$ cat src/rtl/fetch_stage_if.sv
// Bundle of ROM-address, hazard-control and IF/ID signals around the fetch stage.
// The fetch stage uses the master view; the ROM and downstream pipeline use the slave view.
interface fetch_stage_if;
    logic [15:0] pc;
    logic [8:0]  instruction;
    logic        stall;
    logic        redirect;
    logic [15:0] redirect_target;
    logic [8:0]  if_id_instr;
    logic [15:0] if_id_pc;
    logic        if_id_valid;
    logic        halted;
    logic [15:0] fetch_count;

    modport master (
        output pc,
        output if_id_instr,
        output if_id_pc,
        output if_id_valid,
        output halted,
        output fetch_count,
        input  instruction,
        input  stall,
        input  redirect,
        input  redirect_target
    );

    modport slave (
        input  pc,
        input  if_id_instr,
        input  if_id_pc,
        input  if_id_valid,
        input  halted,
        input  fetch_count,
        output instruction,
        output stall,
        output redirect,
        output redirect_target
    );
endinterface

$ cat src/rtl/fetch_stage.sv
// Instruction-fetch stage: owns the PC, reads the combinational instruction ROM,
// loads the IF/ID register, and handles stall, redirect-with-flush and halt.
// Per-edge priority is reset > redirect > stall > halted > normal fetch.
module fetch_stage #(
    parameter logic [15:0] RESET_PC     = 16'd0,
    parameter logic [8:0]  BUBBLE_INSTR = 9'h1B0,
    parameter logic [4:0]  HALT_OPCODE  = 5'b11010
) (
    input  logic         clk,
    input  logic         rst_n,
    fetch_stage_if.master bus
);

    typedef enum logic {
        RUN  = 1'b0,
        HALT = 1'b1
    } state_t;

    state_t      state_q;
    logic [15:0] pc_q;
    logic [8:0]  ifIdInstr_q;
    logic [15:0] ifIdPc_q;
    logic        ifIdValid_q;
    logic [15:0] fetchCount_q;

    logic        isHaltOp;
    logic [15:0] fetchCount_d;

    // Opcode compare on the ROM word and the saturating next value of the debug counter.
    always_comb begin
        isHaltOp     = (bus.instruction[8:4] == HALT_OPCODE);
        fetchCount_d = (fetchCount_q == 16'hFFFF) ? fetchCount_q : fetchCount_q + 16'd1;
    end

    // PC, IF/ID register, fetch counter and RUN/HALT state, all updated on one edge.
    always_ff @(posedge clk) begin
        if (!rst_n) begin
            state_q      <= RUN;
            pc_q         <= RESET_PC;
            ifIdInstr_q  <= BUBBLE_INSTR;
            ifIdPc_q     <= 16'd0;
            ifIdValid_q  <= 1'b0;
            fetchCount_q <= 16'd0;
        end else if (bus.redirect) begin
            // A halt fetched on the wrong path is cancelled along with the flush.
            state_q     <= RUN;
            pc_q        <= bus.redirect_target;
            ifIdInstr_q <= BUBBLE_INSTR;
            ifIdPc_q    <= 16'd0;
            ifIdValid_q <= 1'b0;
        end else if (bus.stall) begin
            state_q <= state_q;
        end else if (state_q == HALT) begin
            ifIdInstr_q <= BUBBLE_INSTR;
            ifIdPc_q    <= 16'd0;
            ifIdValid_q <= 1'b0;
        end else begin
            ifIdInstr_q  <= bus.instruction;
            ifIdPc_q     <= pc_q;
            ifIdValid_q  <= 1'b1;
            fetchCount_q <= fetchCount_d;
            if (isHaltOp) begin
                // PC stays on the halt so it is delivered exactly once as valid.
                state_q <= HALT;
            end else begin
                pc_q <= pc_q + 16'd1;
            end
        end
    end

    assign bus.pc          = pc_q;
    assign bus.if_id_instr = ifIdInstr_q;
    assign bus.if_id_pc    = ifIdPc_q;
    assign bus.if_id_valid = ifIdValid_q;
    assign bus.halted      = (state_q == HALT);
    assign bus.fetch_count = fetchCount_q;

endmodule

$ cat src/flat_wrapper.sv
// flat-port wrapper written by rule: the top's interface ports become plain ports
module fetch_stage_flat 
#(
    parameter logic [15:0] RESET_PC     = 16'd0,
    parameter logic [8:0]  BUBBLE_INSTR = 9'h1B0,
    parameter logic [4:0]  HALT_OPCODE  = 5'b11010
)
  (clk, rst_n, bus_pc, bus_if_id_instr, bus_if_id_pc, bus_if_id_valid, bus_halted, bus_fetch_count, bus_instruction, bus_stall, bus_redirect, bus_redirect_target);
  fetch_stage_if bus_i ();
  input  logic clk;
  input  logic rst_n;
  output wire logic [$bits(bus_i.pc)-1:0] bus_pc;
  output wire logic [$bits(bus_i.if_id_instr)-1:0] bus_if_id_instr;
  output wire logic [$bits(bus_i.if_id_pc)-1:0] bus_if_id_pc;
  output wire logic [$bits(bus_i.if_id_valid)-1:0] bus_if_id_valid;
  output wire logic [$bits(bus_i.halted)-1:0] bus_halted;
  output wire logic [$bits(bus_i.fetch_count)-1:0] bus_fetch_count;
  input wire logic [$bits(bus_i.instruction)-1:0] bus_instruction;
  input wire logic [$bits(bus_i.stall)-1:0] bus_stall;
  input wire logic [$bits(bus_i.redirect)-1:0] bus_redirect;
  input wire logic [$bits(bus_i.redirect_target)-1:0] bus_redirect_target;
  assign bus_pc = bus_i.pc;
  assign bus_if_id_instr = bus_i.if_id_instr;
  assign bus_if_id_pc = bus_i.if_id_pc;
  assign bus_if_id_valid = bus_i.if_id_valid;
  assign bus_halted = bus_i.halted;
  assign bus_fetch_count = bus_i.fetch_count;
  assign bus_i.instruction = bus_instruction;
  assign bus_i.stall = bus_stall;
  assign bus_i.redirect = bus_redirect;
  assign bus_i.redirect_target = bus_redirect_target;
  fetch_stage #(.RESET_PC(RESET_PC), .BUBBLE_INSTR(BUBBLE_INSTR), .HALT_OPCODE(HALT_OPCODE)) u_core (.clk(clk), .rst_n(rst_n), .bus(bus_i));
endmodule
$ cat config.mk
export PLATFORM = asap7
export DESIGN_NAME = fetch_stage_flat
export DESIGN_NICKNAME = d
export VERILOG_FILES = /design/src/rtl/fetch_stage_if.sv /design/src/rtl/fetch_stage.sv /design/src/flat_wrapper.sv
export SDC_FILE = /design/constraint.sdc
export NUM_CORES = 1
export LEC_CHECK = 0
export ABC_AREA = 1
export ABC_CLOCK_PERIOD_IN_PS = 372
export BUFFER_PORTS_ARGS = -buffer_cell BUFx2_ASAP7_75t_R
export CORE_AREA = 1 1 9.4 12.9
export CORNER = BC
export DETAILED_ROUTE_END_ITERATION = 16
export DIE_AREA = 0 0 10.4 13.9
export PLACE_DENSITY = 0.75
export SLEW_MARGIN = 20
export SYNTH_ARGS = -nofsm -noshare
export SYNTH_HDL_FRONTEND = slang
export SYNTH_SLANG_ARGS = --single-unit
$ cat constraint.sdc
# times in ps, capacitances in fF
create_clock -name clk -period 372 [get_ports clk]
set_input_delay 74.4 -clock clk [delete_from_list [all_inputs] [get_ports clk]]
set_output_delay 74.4 -clock clk [all_outputs]
set_load 2 [all_outputs]
==> results.md, run 1 <==
- Inst Count DP: 563
- Syn Std Cell Area: 48.3 um^2
- Routed WL: 960 um
- Port bufs: 87
- CP Launch Type: flip-flop
- Final Slew Violations: 0
- Nets: 517
- Clock power frac: 37.7%
- Internal: 0.397 mW
- Grt ovf: 0
- Clock Latency Late Sink: 45 ps
- Core footprint: 97.2 um^2
- Via count: 3,500
- Num Clock Sinks: 59
- Vias/cell: 6.04
- Longest Clk Path Bufs: 2
- Reg2reg end: u_core.bus.fetch_count[0]
- # diodes: 0
- Pwr Density: 9210 nW/um^2
- GRT Total Usage: 8.46%
- Peak VDD IR: 3150 uV
- Gate Count Post-Synth: 401
- Clock-pin slew on the worst setup and hold paths: 15 ps
- Layout Cells excl Fill: 579
- Logic pwr share: 14.9%
- Mapped Nets: 430
- Data arrival, critical path: 294 ps
- Critical Path End Type: flip-flop
- Post-synthesis sequential area ratio: 35.6%
- Worst R2R Path Depth: 8
- Initial Util: 49.7%
- Number of global-route vias before repair: 3,531
- # hold bufs at CTS: 0
- Share of layout cells above drive strength 1: 34.1%
- CTS root buf: BUFx4
- Pleak: 34.1 nW
- Worst Skew: 2.67 ps
- Routed Antenna Nets: 0
- Post-cts sizing count: 0
- Yosys warnings: 1
- Hold EP: u_core.bus.pc[7]
- Max-cap violations: 0
- Setup violators final: 0
- Net Sw Frac: 25.9%
- Endpoints failing hold: 0
- Num CTS Buffers: 9
- IO Pins: 88
- Fin util: 59.9%
- DRC Markers: 0
- Setup slack after layout: 114 ps
- RSZ-0062 raised after global routing: false
- DIE WIDTH: 10.4 um
- Row count: 43
- # H-tree levels: 3
- Unique cell type count in the Yosys netlist: 26
- Syn Area/Cell: 0.121 um^2
- Fin crit share: 69.3%
- Final HPWL DP: 760 um
- Outcome: finished, final reports clean
- Detailed Routing Iterations Pass 1: 2
- Min Tclk post-route: 258 ps
- Flop pwr share: 47.4%
- Synth Register Bits: 59
- Min-Delay Startpoint: bus_redirect_target[7]
- Crit path kind: reg -> reg
- Fmax: 3880 MHz
- CTS tree: built
- Worst-Margin Slew: 150 ps
- Slew headroom: 53.2%
- Setup Fix Bufs, Post-CTS: 0
- Placement Setup Slack: 84.3 ps
- R2r setup slk: 114 ps
- Min-delay worst type: in -> reg
- Hold path depth: 3
- Largest net degree at the start of global routing: 29
- Critical Path Fanout Max: 18
- RR Startpoint: u_core.bus.fetch_count[0]
- Post-route setup TNS: 0 ps
- Wirelength per Cell: 1.66 um
- Psw: 0.139 mW
- Die H: 13.9 um
- Fillers: 574
- First-pass GRT wire length: 1580 um
- WP data required: 409 ps
- Starting DRT DRC Count: 42
- Die ar.: 145 um^2
- Routability Congestion: 0.555
- Area grow syn2layout: 20.4%
-- cell families (layout without fill, tap and decap cells) --
group | after synthesis | count (layout) | share of synthesized area [%]
DFF | 59 | 59 | 35.6
and+or+nand+nor | 156 | 156 | 30.3
buffers and inverters | 91 | 183 | 9.59
xor gates and xnor gates | 9 | 9 | 2.99
AOI/OAI and AO/OA | 86 | 86 | 21.5
-- layout by cell type, fill, tap and decap left out, drive strengths merged --
cell type and n:
OAI21 12, NAND3 6, NOR2 42, AND4 3, AO22 21, AOI22 5, DFFHQN 59, AO21 6
AOI211 1, OA21 6, AOI21 30, OA211 1, OAI22 4, BUF 108, NAND2 54, XOR2 9
AND2 36, NOR3 4, AND3 11, INV 75
-- per-stage QoR --
| stage | instance area (um^2) | total power [mW] | hold slack (ps) |
|---|---|---|---|
| 4_1_cts | 58.2 | 0.539 | 39.7 |
| 5_1_grt | 58.2 | 0.550 | 39.3 |
| 2_1_floorplan | 48.3 | 0.321 | 39.1 |
| 3_5_place_dp | 56.3 | 0.342 | 42.4 |
| 3_3_place_gp | 56.3 | 0.342 | 41.4 |
| 6_report | 58.2 | 0.536 | 40.9 |
-- how the worst max path moves through the flow --
stage	startpoint	to	slack (ps)	depth (start not counted)
2_1_floorplan	bus_redirect	u_core.bus.fetch_count[9]	162	8
3_5_place_dp	bus_stall	u_core.bus.fetch_count[0]	84	8
6_report	u_core.bus.fetch_count[0]	u_core.bus.fetch_count[0]	114	8
3_3_place_gp	bus_stall	u_core.bus.fetch_count[0]	86	8
4_1_cts	u_core.bus.fetch_count[0]	u_core.bus.fetch_count[0]	115	8
5_1_grt	u_core.bus.fetch_count[0]	u_core.bus.fetch_count[0]	106	8
-- power groups by stage --
stage	Clock [mW]	Combinational (mW)	Sequential, mW
3_3_place_gp	0	0.0799	0.262
4_1_cts	0.204	0.0805	0.254
5_1_grt	0.212	0.0839	0.254
2_1_floorplan	0	0.0601	0.261
6_report	0.202	0.0799	0.254
3_5_place_dp	0	0.0802	0.262
-- critical path: stages (launching register included) --
cell	delay, ps
DFFHQNx1	53
NOR2x2	20
NAND2x2	16
NOR2x1	29
AND2x4	27
AOI21x1	24
BUFx3	37
XOR2x2	30
NOR2x1	7
-- cell usage after synthesis --
cell | count | area [um^2]
INVx1 | 70 | 3.06
DFFHQNx1 | 59 | 17.2
NAND2x1 | 53 | 4.64
NOR2x1 | 40 | 3.50
AND2x2 | 35 | 3.06
AOI21x1 | 30 | 3.50
AO22x1 | 21 | 2.76
BUFx2 | 12 | 0.875
OAI21x1 | 12 | 1.40
AND3x1 | 11 | 0.962
XOR2x2 | 9 | 1.44
AO21x1 | 6 | 0.525
NAND3x1 | 6 | 0.962
OA21x2 | 6 | 0.612
AOI22x1 | 5 | 0.729
INVx2 | 5 | 0.292
NOR3x1 | 4 | 0.642
OAI22x1 | 4 | 0.583
AND4x1 | 3 | 0.306
BUFx3 | 3 | 0.262
NOR2x2 | 2 | 0.292
AND2x4 | 1 | 0.146
AOI211x1 | 1 | 0.175
BUFx6f | 1 | 0.146
NAND2x2 | 1 | 0.146
OA211x2 | 1 | 0.117
-- flip-flops by register name (all words and copies together), names as in the netlist --
register,count
u_core.bus.halted,1
u_core.bus.if_id_valid,1
u_core.bus.pc,16
u_core.bus.fetch_count,16
u_core.bus.if_id_pc,16
u_core.bus.if_id_instr,9
-- per-layer routing --
layer / routed length, um / up-vias / track usage [%] / part of all wire [%]
M7: 0 / - / 0 / 0
M6: 0 / 0 / 0 / 0
M5: 45 / 0 / 4.18 / 4.7
M4: 89 / 57 / 3.97 / 9.3
M3: 485 / 164 / 17.1 / 51
M2: 340 / 1845 / 16.2 / 35
M1: - / 1434 / - / -
-- final cells by class --
cell class	instances	area [um^2]	area share, %
Sequential cell	59	17.2	29.6
Tap cell	86	2.51	4.31
Inverter	75	3.35	5.76
Multi-Input combinational cell	251	26.5	45.5
Clock buffer	16	1.84	3.16
Timing Repair Buffer	92	6.78	11.7
No activity file was read; power rests on OpenSTA's default activity.
==> run 2: changes to the inputs <==
--- a/config.mk
+++ b/config.mk
@@ -6,13 +6,13 @@
 export NUM_CORES = 1
 export LEC_CHECK = 0
 export ABC_AREA = 1
-export ABC_CLOCK_PERIOD_IN_PS = 372
+export ABC_CLOCK_PERIOD_IN_PS = 233
 export BUFFER_PORTS_ARGS = -buffer_cell BUFx2_ASAP7_75t_R
-export CORE_AREA = 1 1 9.4 12.9
+export CORE_AREA = 1 1 9.5 13
 export CORNER = BC
 export DETAILED_ROUTE_END_ITERATION = 16
-export DIE_AREA = 0 0 10.4 13.9
-export PLACE_DENSITY = 0.75
+export DIE_AREA = 0 0 10.5 14
+export PLACE_DENSITY = 0.77
 export SLEW_MARGIN = 20
 export SYNTH_ARGS = -nofsm -noshare
 export SYNTH_HDL_FRONTEND = slang
==> constraint.sdc (replaced) <==
# times in ps, capacitances in fF
create_clock -name clk -period 233 [get_ports clk]
set_input_delay 46.6 -clock clk [delete_from_list [all_inputs] [get_ports clk]]
set_output_delay 46.6 -clock clk [all_outputs]
set_load 2 [all_outputs]
==> results.md, run 2 (synthesized netlist as in run 1, its figures left out) <==
- Outcome: finished, final reports clean
- DRC Markers: 0 (unchanged)
- Min-delay worst type: in -> reg
- Data arrival, critical path: 247 ps (-48 ps)
- # diodes: 0 (unchanged)
- WHS: 13.1 ps (-27.9 ps)
- CTS tree: built
- Commonest non-fill, non-tap cell in the layout: BUFx2
- Endpoints failing hold: 0 (unchanged)
- Largest net degree at the start of global routing: 29 (unchanged)
- GRT Total Usage: 8.59% (+0.13 points)
- Pleak: 35.7 nW (+4.7%)
- Post-route setup TNS: 0 ps (unchanged)
- Worst R2R Path Depth: 9 (+1)
- Pwr Density: 17,000 nW/um^2 (+85%)
- Area grow syn2layout: 23.6%
- Grt ovf: 0 (unchanged)
- Die H: 14 um (+0.72%)
- Worst Skew: 2.43 ps (-0.243 ps)
- Vias/cell: 6.06 (+0.24%)
- Detailed Routing Iterations Pass 1: 2 (unchanged)
- Initial Util: 48.3% (-1.4 points)
- Routed Antenna Nets: 0 (unchanged)
- End of the critical path: u_core.bus.fetch_count[12]
- Post-cts sizing count: 0 (unchanged)
- Setup violators final: 0 (unchanged)
- Clock-pin slew on the worst setup and hold paths: 16 ps (about the same)
- Min-Delay Startpoint: bus_redirect_target[0]
- R2r setup slk: 31 ps (-84 ps)
- Wirelength per Cell: 1.68 um (+1.1%)
- M2 Use GR: 16.0% (-0.18 points)
- Final HPWL DP: 778 um (+2.5%)
- Die ar.: 147 um^2 (+1.7%)
- Worst-Margin Slew: 59.3 ps (-90.4 ps)
- IO Pins: 88 (unchanged)
- CP Launch Type: flip-flop
- Setup Fix Bufs, Post-CTS: 0 (unchanged)
- Clock Latency Late Sink: 46 ps (about the same)
- Via count: 3,557 (+1.6%)
- Fin crit share: 86.8% (+18 points)
- Fmax: 4940 MHz (+27%)
- Core footprint: 100 um^2 (+3.0%)
- Starting DRT DRC Count: 50 (+19%)
- Critical Path Fanout Max: 16 (-2)
- Port bufs: 87 (unchanged)
- Slew headroom: 81.5% (+28 points)
- Max-cap violations: 0 (unchanged)
- Num Clock Sinks: 59 (unchanged)
- DIE WIDTH: 10.5 um (+0.96%)
- Peak VDD IR: 4180 uV (+33%)
- Routed WL: 984 um (+2.5%)
- GRT M4 Usage: 3.63% (-0.34 points)
- Crit path kind: reg -> reg
- Share of layout cells above drive strength 1: 34.9% (+0.79 points)
- Critical Path End Type: flip-flop
- # H-tree levels: 3 (unchanged)
- WP data required: 277 ps (-131 ps)
- Crit. Startpoint: u_core.bus.fetch_count[0]
- Nets: 523 (+1.2%)
- # hold bufs at CTS: 0 (unchanged)
- RSZ-0062 raised after global routing: false
- M3 usage: 18.4% (+1.2 points)
- Min Tclk post-route: 202 ps (-55.4 ps)
- Final Slew Violations: 0 (unchanged)
- Fillers: 551 (-4.0%)
- Number of global-route vias before repair: 3,635 (+2.9%)
- Most frequent cells in the layout: BUFx2 (87), INVx1 (70), DFFHQNx1 (59), NAND2x1 (53), NOR2x1 (40)
- Row count: 44 (+2.3%)
- Busiest metal layer after global routing: M3
- Longest Clk Path Bufs: 2 (unchanged)
- CTS root buf: BUFx4
- RR Startpoint: u_core.bus.fetch_count[0]
- First-pass GRT wire length: 1610 um (+2.3%)
- Num CTS Buffers: 9 (unchanged)
- Routability Congestion: 0.556 (+0.20%)
- Reg2reg end: u_core.bus.fetch_count[12]
-- run 2: cell count changes in the layout (fill, tap and decap cells not counted) --
cell	before	now
BUFx24	0	3
BUFx3	5	11
BUFx2	90	87
INVx3	0	2
BUFx4f	2	0
-- run 2: worst max-delay path: stages (launching register included) --
cell and delay (ps):
DFFHQNx1 52, NOR2x2 19, NAND2x2 16, NOR2x1 12, AND2x4 18, AOI21x1 14, BUFx3 32, NAND2x1 12
NAND2x1 11, NOR2x1 8
-- run 2: through the flow --
step	util, %	power [mW]	instances	setup WS (ps)	cell area, um^2
floorplan	-	0.513	401	41.5	48.3
global placement	56.9	0.548	571	32.1	56.9
detailed placement	56.9	0.548	571	26.7	56.9
CTS	59.7	1.02	587	32.1	59.8
global route	59.7	1.04	587	23.1	59.8
finish	59.7	1.02	587	30.7	59.8
-- run 2: area by class of cell --
class,count,area (um^2),area share (%)
multi-input combinational,251,26.5,44.3
clock inverter,2,0.146,0.244
tap,88,2.57,4.29
clock buffer,14,2.70,4.51
inverter,75,3.35,5.61
timing repair buffer,98,7.30,12.2
sequential,59,17.2,28.8
-- run 2: metal layers --
layer  up-vias  routed length, um
M1        1446                  -
M2        1867                327
M3         196                507
M4          48                108
M5           0                 42
M6           0                  0
M7           -                  0
-- run 2: how the worst min path moves through the flow --
stage / end / cells past startpoint
global placement: u_core.bus.fetch_count[15] / 1
global route: u_core.bus.pc[0] / 3
CTS: u_core.bus.pc[0] / 3
floorplan: u_core.bus.fetch_count[15] / 1
finish: u_core.bus.pc[0] / 3
detailed placement: u_core.bus.fetch_count[15] / 1
-- run 2: power breakdown --
group / total [mW] / internal (mW) / switching (mW) / leakage, nW
logic: 0.130 / 0.0544 / 0.0755 / 23.6
registers: 0.405 / 0.395 / 0.0101 / 9.51
clock network: 0.482 / 0.324 / 0.158 / 2.61
total: 1.02 / 0.773 / 0.244 / 35.7
